<file path="src/rtl/plab1_imul_mul_arbiter_pkg.sv">
// Shared widths, FSM encodings and request-packing helper for the
// multiplier arbiter slice.
package plab1_imul_mul_arbiter_pkg;

  localparam int FUNC_NB = 3;
  localparam int DATA_NB = 32;
  localparam int REQ_NB  = FUNC_NB + 2 * DATA_NB;

  localparam logic [1:0] ST_IDLE  = 2'd0;
  localparam logic [1:0] ST_ISSUE = 2'd1;
  localparam logic [1:0] ST_WAIT  = 2'd2;
  localparam logic [1:0] ST_RESP  = 2'd3;

  function automatic logic [REQ_NB-1:0] mk_req(
    input logic [FUNC_NB-1:0] f,
    input logic [DATA_NB-1:0] a,
    input logic [DATA_NB-1:0] b
  );
    return {f, a, b};
  endfunction

endpackage

</file>
<file path="src/rtl/plab1_imul_rr_arb.sv">
// Round-robin picker: first requester at or after prio_ptr wins.
// Outputs one-hot grant, its index, and whether anything won.
module plab1_imul_rr_arb #(
  parameter int P_NREQS = 2,
  parameter int P_TAG_NB = 1
) (
  input  logic [P_NREQS-1:0]  reqs,
  input  logic [P_TAG_NB-1:0] prio_ptr,
  input  logic                en,
  output logic [P_NREQS-1:0]  grant,
  output logic [P_TAG_NB-1:0] grant_idx,
  output logic                grant_val
);

  // Scan from the priority pointer, wrapping once around the ring.
  always_comb begin
    int j;
    j = 0;
    grant = '0;
    grant_idx = '0;
    grant_val = 1'b0;
    for (int k = 0; k < P_NREQS; k++) begin
      j = int'(prio_ptr) + k;
      if (j >= P_NREQS) j = j - P_NREQS;
      if (en && !grant_val && reqs[j]) begin
        grant_val = 1'b1;
        grant[j] = 1'b1;
        grant_idx = P_TAG_NB'(j);
      end
    end
  end

endmodule

</file>
<file path="src/rtl/plab1_imul_mul_arbiter.sv">
// Shares one val/rdy multiplier among p_nreqs requesters with
// round-robin grant and a single transaction in flight.
module plab1_imul_mul_arbiter
  import plab1_imul_mul_arbiter_pkg::*;
#(
  parameter int p_nreqs = 2,
  parameter int p_tag_nb = 1
) (
  input  logic                      clk,
  input  logic                      reset,
  input  logic [p_nreqs-1:0]        in_val,
  output logic [p_nreqs-1:0]        in_rdy,
  input  logic [p_nreqs*REQ_NB-1:0] in_msg,
  output logic [p_nreqs-1:0]        out_val,
  input  logic [p_nreqs-1:0]        out_rdy,
  output logic [DATA_NB-1:0]        out_msg,
  output logic                      mul_req_val,
  input  logic                      mul_req_rdy,
  output logic [REQ_NB-1:0]         mul_req_msg,
  input  logic                      mul_resp_val,
  output logic                      mul_resp_rdy,
  input  logic [DATA_NB-1:0]        mul_resp_msg
);

  logic [1:0]          state_q, state_d;
  logic [p_tag_nb-1:0] prio_q, prio_d;
  logic [p_tag_nb-1:0] owner_q, owner_d;
  logic [REQ_NB-1:0]   req_buf_q;
  logic [DATA_NB-1:0]  resp_buf_q;
  logic                req_en, resp_en;

  logic [p_nreqs-1:0]  gnt;
  logic [p_tag_nb-1:0] gnt_idx;
  logic                gnt_val;
  logic [p_nreqs-1:0]  one_hot;

  plab1_imul_rr_arb #(
    .P_NREQS  (p_nreqs),
    .P_TAG_NB (p_tag_nb)
  ) u_arb (
    .reqs      (in_val),
    .prio_ptr  (prio_q),
    .en        (state_q == ST_IDLE),
    .grant     (gnt),
    .grant_idx (gnt_idx),
    .grant_val (gnt_val)
  );

  // Next-state, buffer enables and pointer/owner update.
  always_comb begin
    state_d = state_q;
    prio_d  = prio_q;
    owner_d = owner_q;
    req_en  = 1'b0;
    resp_en = 1'b0;
    unique case (state_q)
      ST_IDLE: begin
        if (gnt_val) begin
          req_en  = 1'b1;
          owner_d = gnt_idx;
          if (gnt_idx == p_tag_nb'(p_nreqs - 1))
            prio_d = '0;
          else
            prio_d = gnt_idx + p_tag_nb'(1);
          state_d = ST_ISSUE;
        end
      end
      ST_ISSUE: if (mul_req_rdy) state_d = ST_WAIT;
      ST_WAIT: begin
        if (mul_resp_val) begin
          resp_en = 1'b1;
          state_d = ST_RESP;
        end
      end
      ST_RESP: if (out_rdy[owner_q]) state_d = ST_IDLE;
      default: state_d = ST_IDLE;
    endcase
  end

  // Control state: FSM, round-robin pointer and current owner.
  always_ff @(posedge clk) begin
    if (reset) begin
      state_q <= ST_IDLE;
      prio_q  <= '0;
      owner_q <= '0;
    end else begin
      state_q <= state_d;
      prio_q  <= prio_d;
      owner_q <= owner_d;
    end
  end

  // Data buffers are not reset; they are only observed with a valid.
  always_ff @(posedge clk) begin
    if (req_en)
      req_buf_q <= in_msg[int'(gnt_idx)*REQ_NB +: REQ_NB];
    if (resp_en)
      resp_buf_q <= mul_resp_msg;
  end

  assign one_hot      = p_nreqs'(1) << owner_q;
  assign in_rdy       = gnt;
  assign mul_req_val  = (state_q == ST_ISSUE);
  assign mul_req_msg  = req_buf_q;
  assign mul_resp_rdy = (state_q == ST_WAIT);
  assign out_val      = (state_q == ST_RESP) ? one_hot : '0;
  assign out_msg      = resp_buf_q;

endmodule

</file>
<file path="config.mk">
export PLATFORM = ihp-sg13g2
export DESIGN_NAME = plab1_imul_mul_arbiter
export DESIGN_NICKNAME = d
export VERILOG_FILES = /design/src/rtl/plab1_imul_mul_arbiter_pkg.sv /design/src/rtl/plab1_imul_rr_arb.sv /design/src/rtl/plab1_imul_mul_arbiter.sv
export SDC_FILE = /design/constraint.sdc
export NUM_CORES = 1
export LEC_CHECK = 0
export ABC_AREA = 1
export BUFFER_PORTS_ARGS = -buffer_cell sg13g2_buf_4
export CORE_MARGIN = 20
export CORE_UTILIZATION = 32
export DETAILED_ROUTE_END_ITERATION = 12
export SLEW_MARGIN = 0
export SYNTH_ARGS = -nofsm -noshare
export SYNTH_HDL_FRONTEND = slang
export SYNTH_HIERARCHICAL = 1
export SYNTH_SLANG_ARGS = --single-unit
export TNS_END_PERCENT = 10
</file>
<file path="constraint.sdc">
create_clock -name clk -period 1.2 [get_ports clk]
set_input_delay 0.18 -clock clk [delete_from_list [all_inputs] [get_ports clk]]
set_output_delay 0.18 -clock clk [all_outputs]
set_load 0.005 [all_outputs]
</file>
==> Flow_metrics.wiki, run 1 <==
{| class="wikitable"
! Metric !! Value
|-
| Number of synthesized register bits || 103
|-
| Starting density of the core || 0.3295
|-
| Min cycle time layout || 1.117 ns
|-
| Fin Setup TNS || 0 ns
|-
| DRC violations left || 0
|-
| Maximum clock path buffer count || 2
|-
| Die W || 202.9 um
|-
| Number of pins with negative max-slew slack in the final report || 0
|-
| GRT overflow || 0
|-
| Cell leakage power || 847.0 nW
|-
| Total number of placement rows || 42
|-
| Number of top-level pins || 279
|-
| Sequential-to-total area share from yosys stat || 0.5945
|-
| Setup Slack @ Placement || -0.05550 ns
|-
| Post-DR vias/cell || 4.786
|-
| Switching component of the power || 3.715 mW
|-
| Final routed wirelength across all metal layers || 24240 um
|-
| Half-perimeter wire length after detailed placement || 21130 um
|-
| Global-route wire length before repair || 36120 um
|-
| Start point of the worst min-delay path || reset
|-
| Overall die area || 0.04115 sq mm
|-
| Number of max-fanout violations in the final report || 1
|-
| Required time of the critical path || 1.39 ns
|-
| Syn. warnings || 4
|-
| Util after Layout || 0.5521
|-
| Fraction of final layout cells with drive strength greater than 1 || 0.3938
|-
| Least-Margin Pin Slew || 0.1764 ns
|-
| Deepest level of the CTS H-tree || 4
|-
| Critical path endpoint category || flip-flop
|-
| Status || finished with violations
|-
| Total count of hold-check failures in the final report || 0
|-
| Port Buffers || 278
|-
| DR vias || 4303
|-
| Clock sink count || 103
|-
| Cell area after synthesis || 0.008488 sq mm
|-
| Clock Root Buffer || buf_8
|-
| Power Dens Cells || 1108 mW/mm^2
|-
| Maximum capacitance violations || 0
|-
| Dominant cell type by area after synthesis || dfrbpq_1
|-
| Sw frac || 0.2357
|-
| Final-stage net count || 1066
|-
| Part of the power in registers || 0.482
|-
| Comb pwr share || 0.326
|-
| Mapped Cells || 472
|-
| Worst-path fanout max || 8
|-
| Placeable core area || 0.02576 sq mm
|-
| Number of setup violations in the final report || 0
|-
| Area growth, synth to finish || 67.55%
|-
| Critical Path Start || state_q[0]$_SDFFE_PP0P_
|-
| Latest clock arrival within the worst-skew pair || 0.31 ns
|-
| Arrival time worst endpoint || 1.31 ns
|-
| Min-delay worst type || input pin to flip-flop
|-
| All-layer global routing usage || 0.07913
|-
| Area after DPL || 0.01337 sq mm
|-
| Max Clock Freq || 895.0 MHz
|-
| Final worst clock skew || 0.01802 ns
|-
| Pin count of the biggest net entering global routing || 17
|-
| Final period utilization || 0.9311
|-
| Startpoint of the worst register-to-register path || state_q[0]$_SDFFE_PP0P_
|-
| Weighted congestion reported at the end of routability-driven placement || 0.6345
|-
| Setup WS post-layout || 0.08262 ns
|-
| Violated checks || max-fanout violations
|-
| Maximum resistive drop on vdd || 33.02 mV
|-
| Number of antenna violations at the first check in global routing || 0
|-
| Pre-antenna DRT Iters || 4
|-
| R2r setup slk || 0.08 ns
|-
| ANT cells || 0
|-
| Internal || 12.05 mW
|-
| Drt wl/cell || 26.97 um
|-
| Setup crit start kind || flip-flop
|-
| Number of distinct library cells after synthesis || 22
|-
| TritonCTS clock tree || done
|-
| Clk pin slew, worst setup/hold paths || 0.03 ns
|-
| Vias in the first global route || 4768
|-
| Max_slew headroom || 0.9296
|-
| Mean instance size in the synthesized netlist || 17.98 sq um
|-
| Ranking of synthesized cells by area || dfrbpq_1, nand2_1, mux2_1
|-
| Fraction of power consumed by the clock network || 0.192
|-
| Clock buffer count from CTS || 17
|-
| Die Span Y || 202.9 um
|-
| Residual antenna-violating net count after detailed routing || 0
|-
| Iteration-0 DRC Markers || 104
|-
| Total non-filler cell area in the finished layout || 0.01422 sq mm
|-
| Fraction of synthesized cell area taken by the top area cell type || 0.5945
|-
| Well-Tap Cells || 0
|-
| Critical path class || flip-flop to flip-flop
|}
[metal layers]
layer   global-route usage  wire (um)  up-vias
Metal5                   0          0        -
Metal3              0.1344      11700       27
Metal2              0.1874      12340     1930
Metal4                   0        211        0
Metal1                   -          -     2346
[logic make-up (layout without fill, tap and decap cells)]
| group | Yosys count | after routing | synth area share |
|---|---|---|---|
| other | 1 | 103 | 0.0008551 |
| multiplexers | 32 | 32 | 0.06841 |
| AND/OR/NAND/NOR | 280 | 280 | 0.2670 |
| flip-flops | 103 | 103 | 0.5945 |
| AO/OA/AOI/OAI | 13 | 13 | 0.01515 |
| buffers and inverters | 43 | 368 | 0.05408 |
[layout by cell type, fill, tap and decap left out, drive strengths merged]
cell type	synthesis	layout
inv	16	25
o21ai	6	6
nand2	195	195
mux2	32	32
a21oi	1	1
nor3	5	5
nand3	62	62
dfrbpq	103	103
a22oi	6	6
tiehi	1	103
nor2b	3	3
nor2	14	14
nand2b	1	1
buf	27	343
[Yosys cell counts (all sizes together)]
library cell  count
buf              27
a22oi             6
nor2b             3
a21oi             1
o21ai             6
dfrbpq          103
nand3            62
inv              16
tiehi             1
nor3              5
nand2b            1
mux2             32
nor2             14
nand2           195
[worst paths after layout]
check | to | depth (start not counted)
min | owner_q$_SDFFE_PP0P_ | 2
max reg2reg | mul_req_msg[5]$_DFFE_PP_ | 9
min reg2reg | out_msg[14]$_DFFE_PP_ | 1
max | mul_req_msg[5]$_DFFE_PP_ | 9
[through the flow]
| step | hold slack (ns) | total power [mW] | cells |
|---|---|---|---|
| 3_5_place_dp | 0.3122 | 12.75 | 871 |
| 6_report | 0.03760 | 15.76 | 899 |
| 2_1_floorplan | 0.2387 | 9.502 | 574 |
| 3_3_place_gp | 0.3113 | 12.65 | 871 |
| 5_1_grt | 0.005533 | 16.60 | 899 |
| 4_1_cts | 0.02677 | 15.88 | 897 |
[worst max-delay path: stages (launching register included)]
cell and delay [ns]:
dfrbpq_1 0.18, nor2_2 0.10, nand2_2 0.09, nand2_2 0.04, nand2_2 0.08, nor2_2 0.11, buf_8 0.11, buf_1 0.16
nand2_1 0.08, nand3_1 0.05
[power groups by stage]
stage	Clock, mW	Combinational [mW]	Sequential, mW
2_1_floorplan	0	1.99	7.51
3_3_place_gp	0	5.05	7.60
3_5_place_dp	0	5.10	7.65
4_1_cts	3.11	5.15	7.62
5_1_grt	3.25	5.62	7.73
6_report	3.03	5.14	7.59
[registers in the layout (all words and copies together), names as in the netlist]
register / flops
mul_req_msg: 67
out_msg: 32
owner_q: 1
prio_q: 1
state_q: 2
[layout make-up]
type | instances | area, sq um
sequential | 103 | 5046
clock inverter | 9 | 48.99
inverter | 16 | 88.91
timing repair buffer | 326 | 4554
multi-input combinational | 325 | 2987
tie | 103 | 747.5
fill | 1405 | 11540
clock buffer | 17 | 749.3
[repair_timing]
item,CTS,global route
pin swaps,0,5
setup endpoints to repair,39,69
setup buffers,0,2
resized for setup,4,8
hold buffers,0,0
(Power assumes the default switching activity.)
==> run 2, diff against run 1 <==
Settings changed: BUFFER_PORTS_ARGS -buffer_cell sg13g2_buf_4 to not set, CORE_UTILIZATION 32 to 30, DONT_BUFFER_PORTS set to 1.
==> Flow_metrics.wiki, run 2 (synthesized netlist as in run 1, its figures left out) <==
{| class="wikitable"
! Metric !! Value
|-
| Least-Margin Pin Slew || 0.1811 ns (+0.004652 ns)
|-
| Final routed wirelength across all metal layers || 26090 um (+7.6%)
|-
| Number of setup violations in the final report || 0 (unchanged)
|-
| Fraction of final layout cells with drive strength greater than 1 || 0.1221 (-0.2717)
|-
| Unrepaired setup endpoints after global routing || yes
|-
| Maximum clock path buffer count || 2 (unchanged)
|-
| Final worst clock skew || 0.01064 ns (-0.007383 ns)
|-
| Setup crit start kind || flip-flop
|-
| Max Clock Freq || 852.9 MHz (-4.7%)
|-
| Global-route wire length before repair || 35520 um (-1.7%)
|-
| Latest clock arrival within the worst-skew pair || 0.30 ns (about the same)
|-
| Arrival time worst endpoint || 1.35 ns (+0.04 ns)
|-
| Pin count of the biggest net entering global routing || 17 (unchanged)
|-
| Final-stage net count || 937 (-12%)
|-
| GRT overflow || 0 (unchanged)
|-
| Metal3 wire len || 10900 um (-6.8%)
|-
| Area after DPL || 0.009658 sq mm (-28%)
|-
| Cells after DPL || 603 (-31%)
|-
| Residual antenna-violating net count after detailed routing || 0 (unchanged)
|-
| Metal2 wire length || 14260 um (+16%)
|-
| Most frequent standard cell in the layout excluding fill and tap cells || nand2_1
|-
| Critical path endpoint category || flip-flop
|-
| Vias in the first global route || 4296 (-9.9%)
|-
| Power Dens Cells || 1132 mW/mm^2 (+2.1%)
|-
| Final period utilization || 0.9770 (+0.04586)
|-
| Number of flip-flops under the largest register name || 67 (unchanged)
|-
| Clock buffer count from CTS || 17 (unchanged)
|-
| Number of max-fanout violations in the final report || 1 (unchanged)
|-
| Min cycle time layout || 1.172 ns (+0.05504 ns)
|-
| TritonCTS clock tree || done
|-
| Critical path class || flip-flop to flip-flop
|-
| Well-Tap Cells || 0 (unchanged)
|-
| Top library cells by usage in the layout, fill and taps aside || nand2_1, dlygate4sd3_1, tiehi
|-
| ANT cells || 0 (unchanged)
|-
| DRC violations left || 0 (unchanged)
|-
| Required time of the critical path || 1.37 ns (-0.02 ns)
|-
| Worst-path fanout max || 8 (unchanged)
|-
| Layout filler cell count || 1493 (+6.3%)
|-
| Maximum capacitance violations || 0 (unchanged)
|-
| Cell leakage power || 1027 nW (+21%)
|-
| Weighted congestion reported at the end of routability-driven placement || 0.6096 (-3.9%)
|-
| Number of pins with negative max-slew slack in the final report || 0 (unchanged)
|-
| Clock Root Buffer || buf_8
|-
| Violated checks || max-fanout violations
|-
| Iteration-0 DRC Markers || 202 (+94%)
|-
| Overall die area || 0.04335 sq mm (+5.3%)
|-
| Die Span Y || 208.2 um (+2.6%)
|-
| Die W || 208.2 um (+2.6%)
|-
| Placeable core area || 0.02731 sq mm (+6.0%)
|-
| DR vias || 4316 (+0.30%)
|-
| Starting density of the core || 0.3108 (-0.01870)
|-
| Port Buffers || 0 (-100%)
|-
| Setup Slack @ Placement || -0.004439 ns (+0.05106 ns)
|-
| Clk pin slew, worst setup/hold paths || 0.03 ns (about the same)
|-
| All-layer global routing usage || 0.07702 (-0.002116)
|-
| Total number of placement rows || 43 (+2.4%)
|-
| Total non-filler cell area in the finished layout || 0.01289 sq mm (-9.4%)
|-
| Number of antenna violations at the first check in global routing || 0 (unchanged)
|-
| Area growth, synth to finish || 51.86%
|-
| Drt wl/cell || 33.88 um (+26%)
|-
| Status || finished with violations
|-
| Pre-antenna DRT Iters || 4 (unchanged)
|-
| Min-delay worst type || input pin to flip-flop
|-
| Number of top-level pins || 279 (unchanged)
|-
| Deepest level of the CTS H-tree || 4 (unchanged)
|-
| Post-DR vias/cell || 5.605 (+17%)
|-
| Half-perimeter wire length after detailed placement || 18940 um (-10%)
|-
| Metal4 WL post-DR || 930 um (+340%)
|-
| Max_slew headroom || 0.9278 (-0.001855)
|-
| Clock sink count || 103 (unchanged)
|-
| Maximum resistive drop on vdd || 9.296 mV (-72%)
|-
| Setup WS post-layout || 0.02759 ns (-0.05504 ns)
|-
| Final Instance Count excl. Fillers || 770 (-14%)
|-
| Total count of hold-check failures in the final report || 0 (unchanged)
|}
run 2: routing by layer:
layer | GRT usage | vias to the layer above | part of all wire
Metal4 | 0.001860 | 0 | 0.036
Metal3 | 0.1160 | 160 | 0.42
Metal5 | 0 | - | 0
Metal1 | - | 2099 | -
Metal2 | 0.1996 | 2057 | 0.55
run 2: path summary, 6_finish.rpt:
path                           startpoint  cells past startpoint                   endpoint  slack, ns
setup / recovery  state_q[0]$_SDFFE_PP0P_                      8   mul_req_msg[5]$_DFFE_PP_       0.03
hold / removal                 in_msg[66]                      2  mul_req_msg[66]$_DFFE_PP_       0.01
setup reg to reg  state_q[0]$_SDFFE_PP0P_                      8   mul_req_msg[5]$_DFFE_PP_       0.03
hold reg to reg     out_msg[27]$_DFFE_PP_                      1      out_msg[27]$_DFFE_PP_       0.34
run 2: timing repair:
| item | in CTS | in global routing |
|---|---|---|
| setup endpoints to repair | 25 | 54 |
| pin swaps | 1 | 4 |
| gates resized for setup | 4 | 24 |
| endpoints found under the hold margin | 81 | 19 |
| hold buffers | 116 | 21 |
| setup buffers | 0 | 4 |
run 2: worst max-delay path, cell delays in order (launching register included):
cell,delay (ns)
dfrbpq_2,0.19
nor2_2,0.10
nand2_2,0.08
nand2_2,0.05
nand2_2,0.09
buf_1,0.15
buf_1,0.18
nand2_1,0.10
nand3_1,0.11
run 2: layout make-up:
class / instances / area [sq um] / area share
inverter: 16 / 90.72 / 0.007038
sequential: 103 / 5049 / 0.3918
tie: 103 / 747.5 / 0.05800
timing repair buffer: 197 / 3192 / 0.2476
clock inverter: 9 / 48.99 / 0.003801
multi-input combinational: 325 / 3012 / 0.2337
clock buffer: 17 / 749.3 / 0.05814
run 2: through the flow:
step	hold slack [ns]	TNS, ns	util	total power [mW]
after floorplan	0.2387	0	-	9.502
after global placement	0.2423	0	0.3537	10.80
after detailed placement	0.2446	-0.005009	0.3537	10.95
after CTS	0.0001178	0	0.4527	14.32
after global routing	-0.001284	-0.2315	0.4720	15.32
final	0.01208	0	0.4720	14.59
run 2: power breakdown:
part | switching [mW] | internal, mW
Combinational | 1.64 | 1.92
Clock | 1.04 | 2.02
Sequential | 0.968 | 7.00
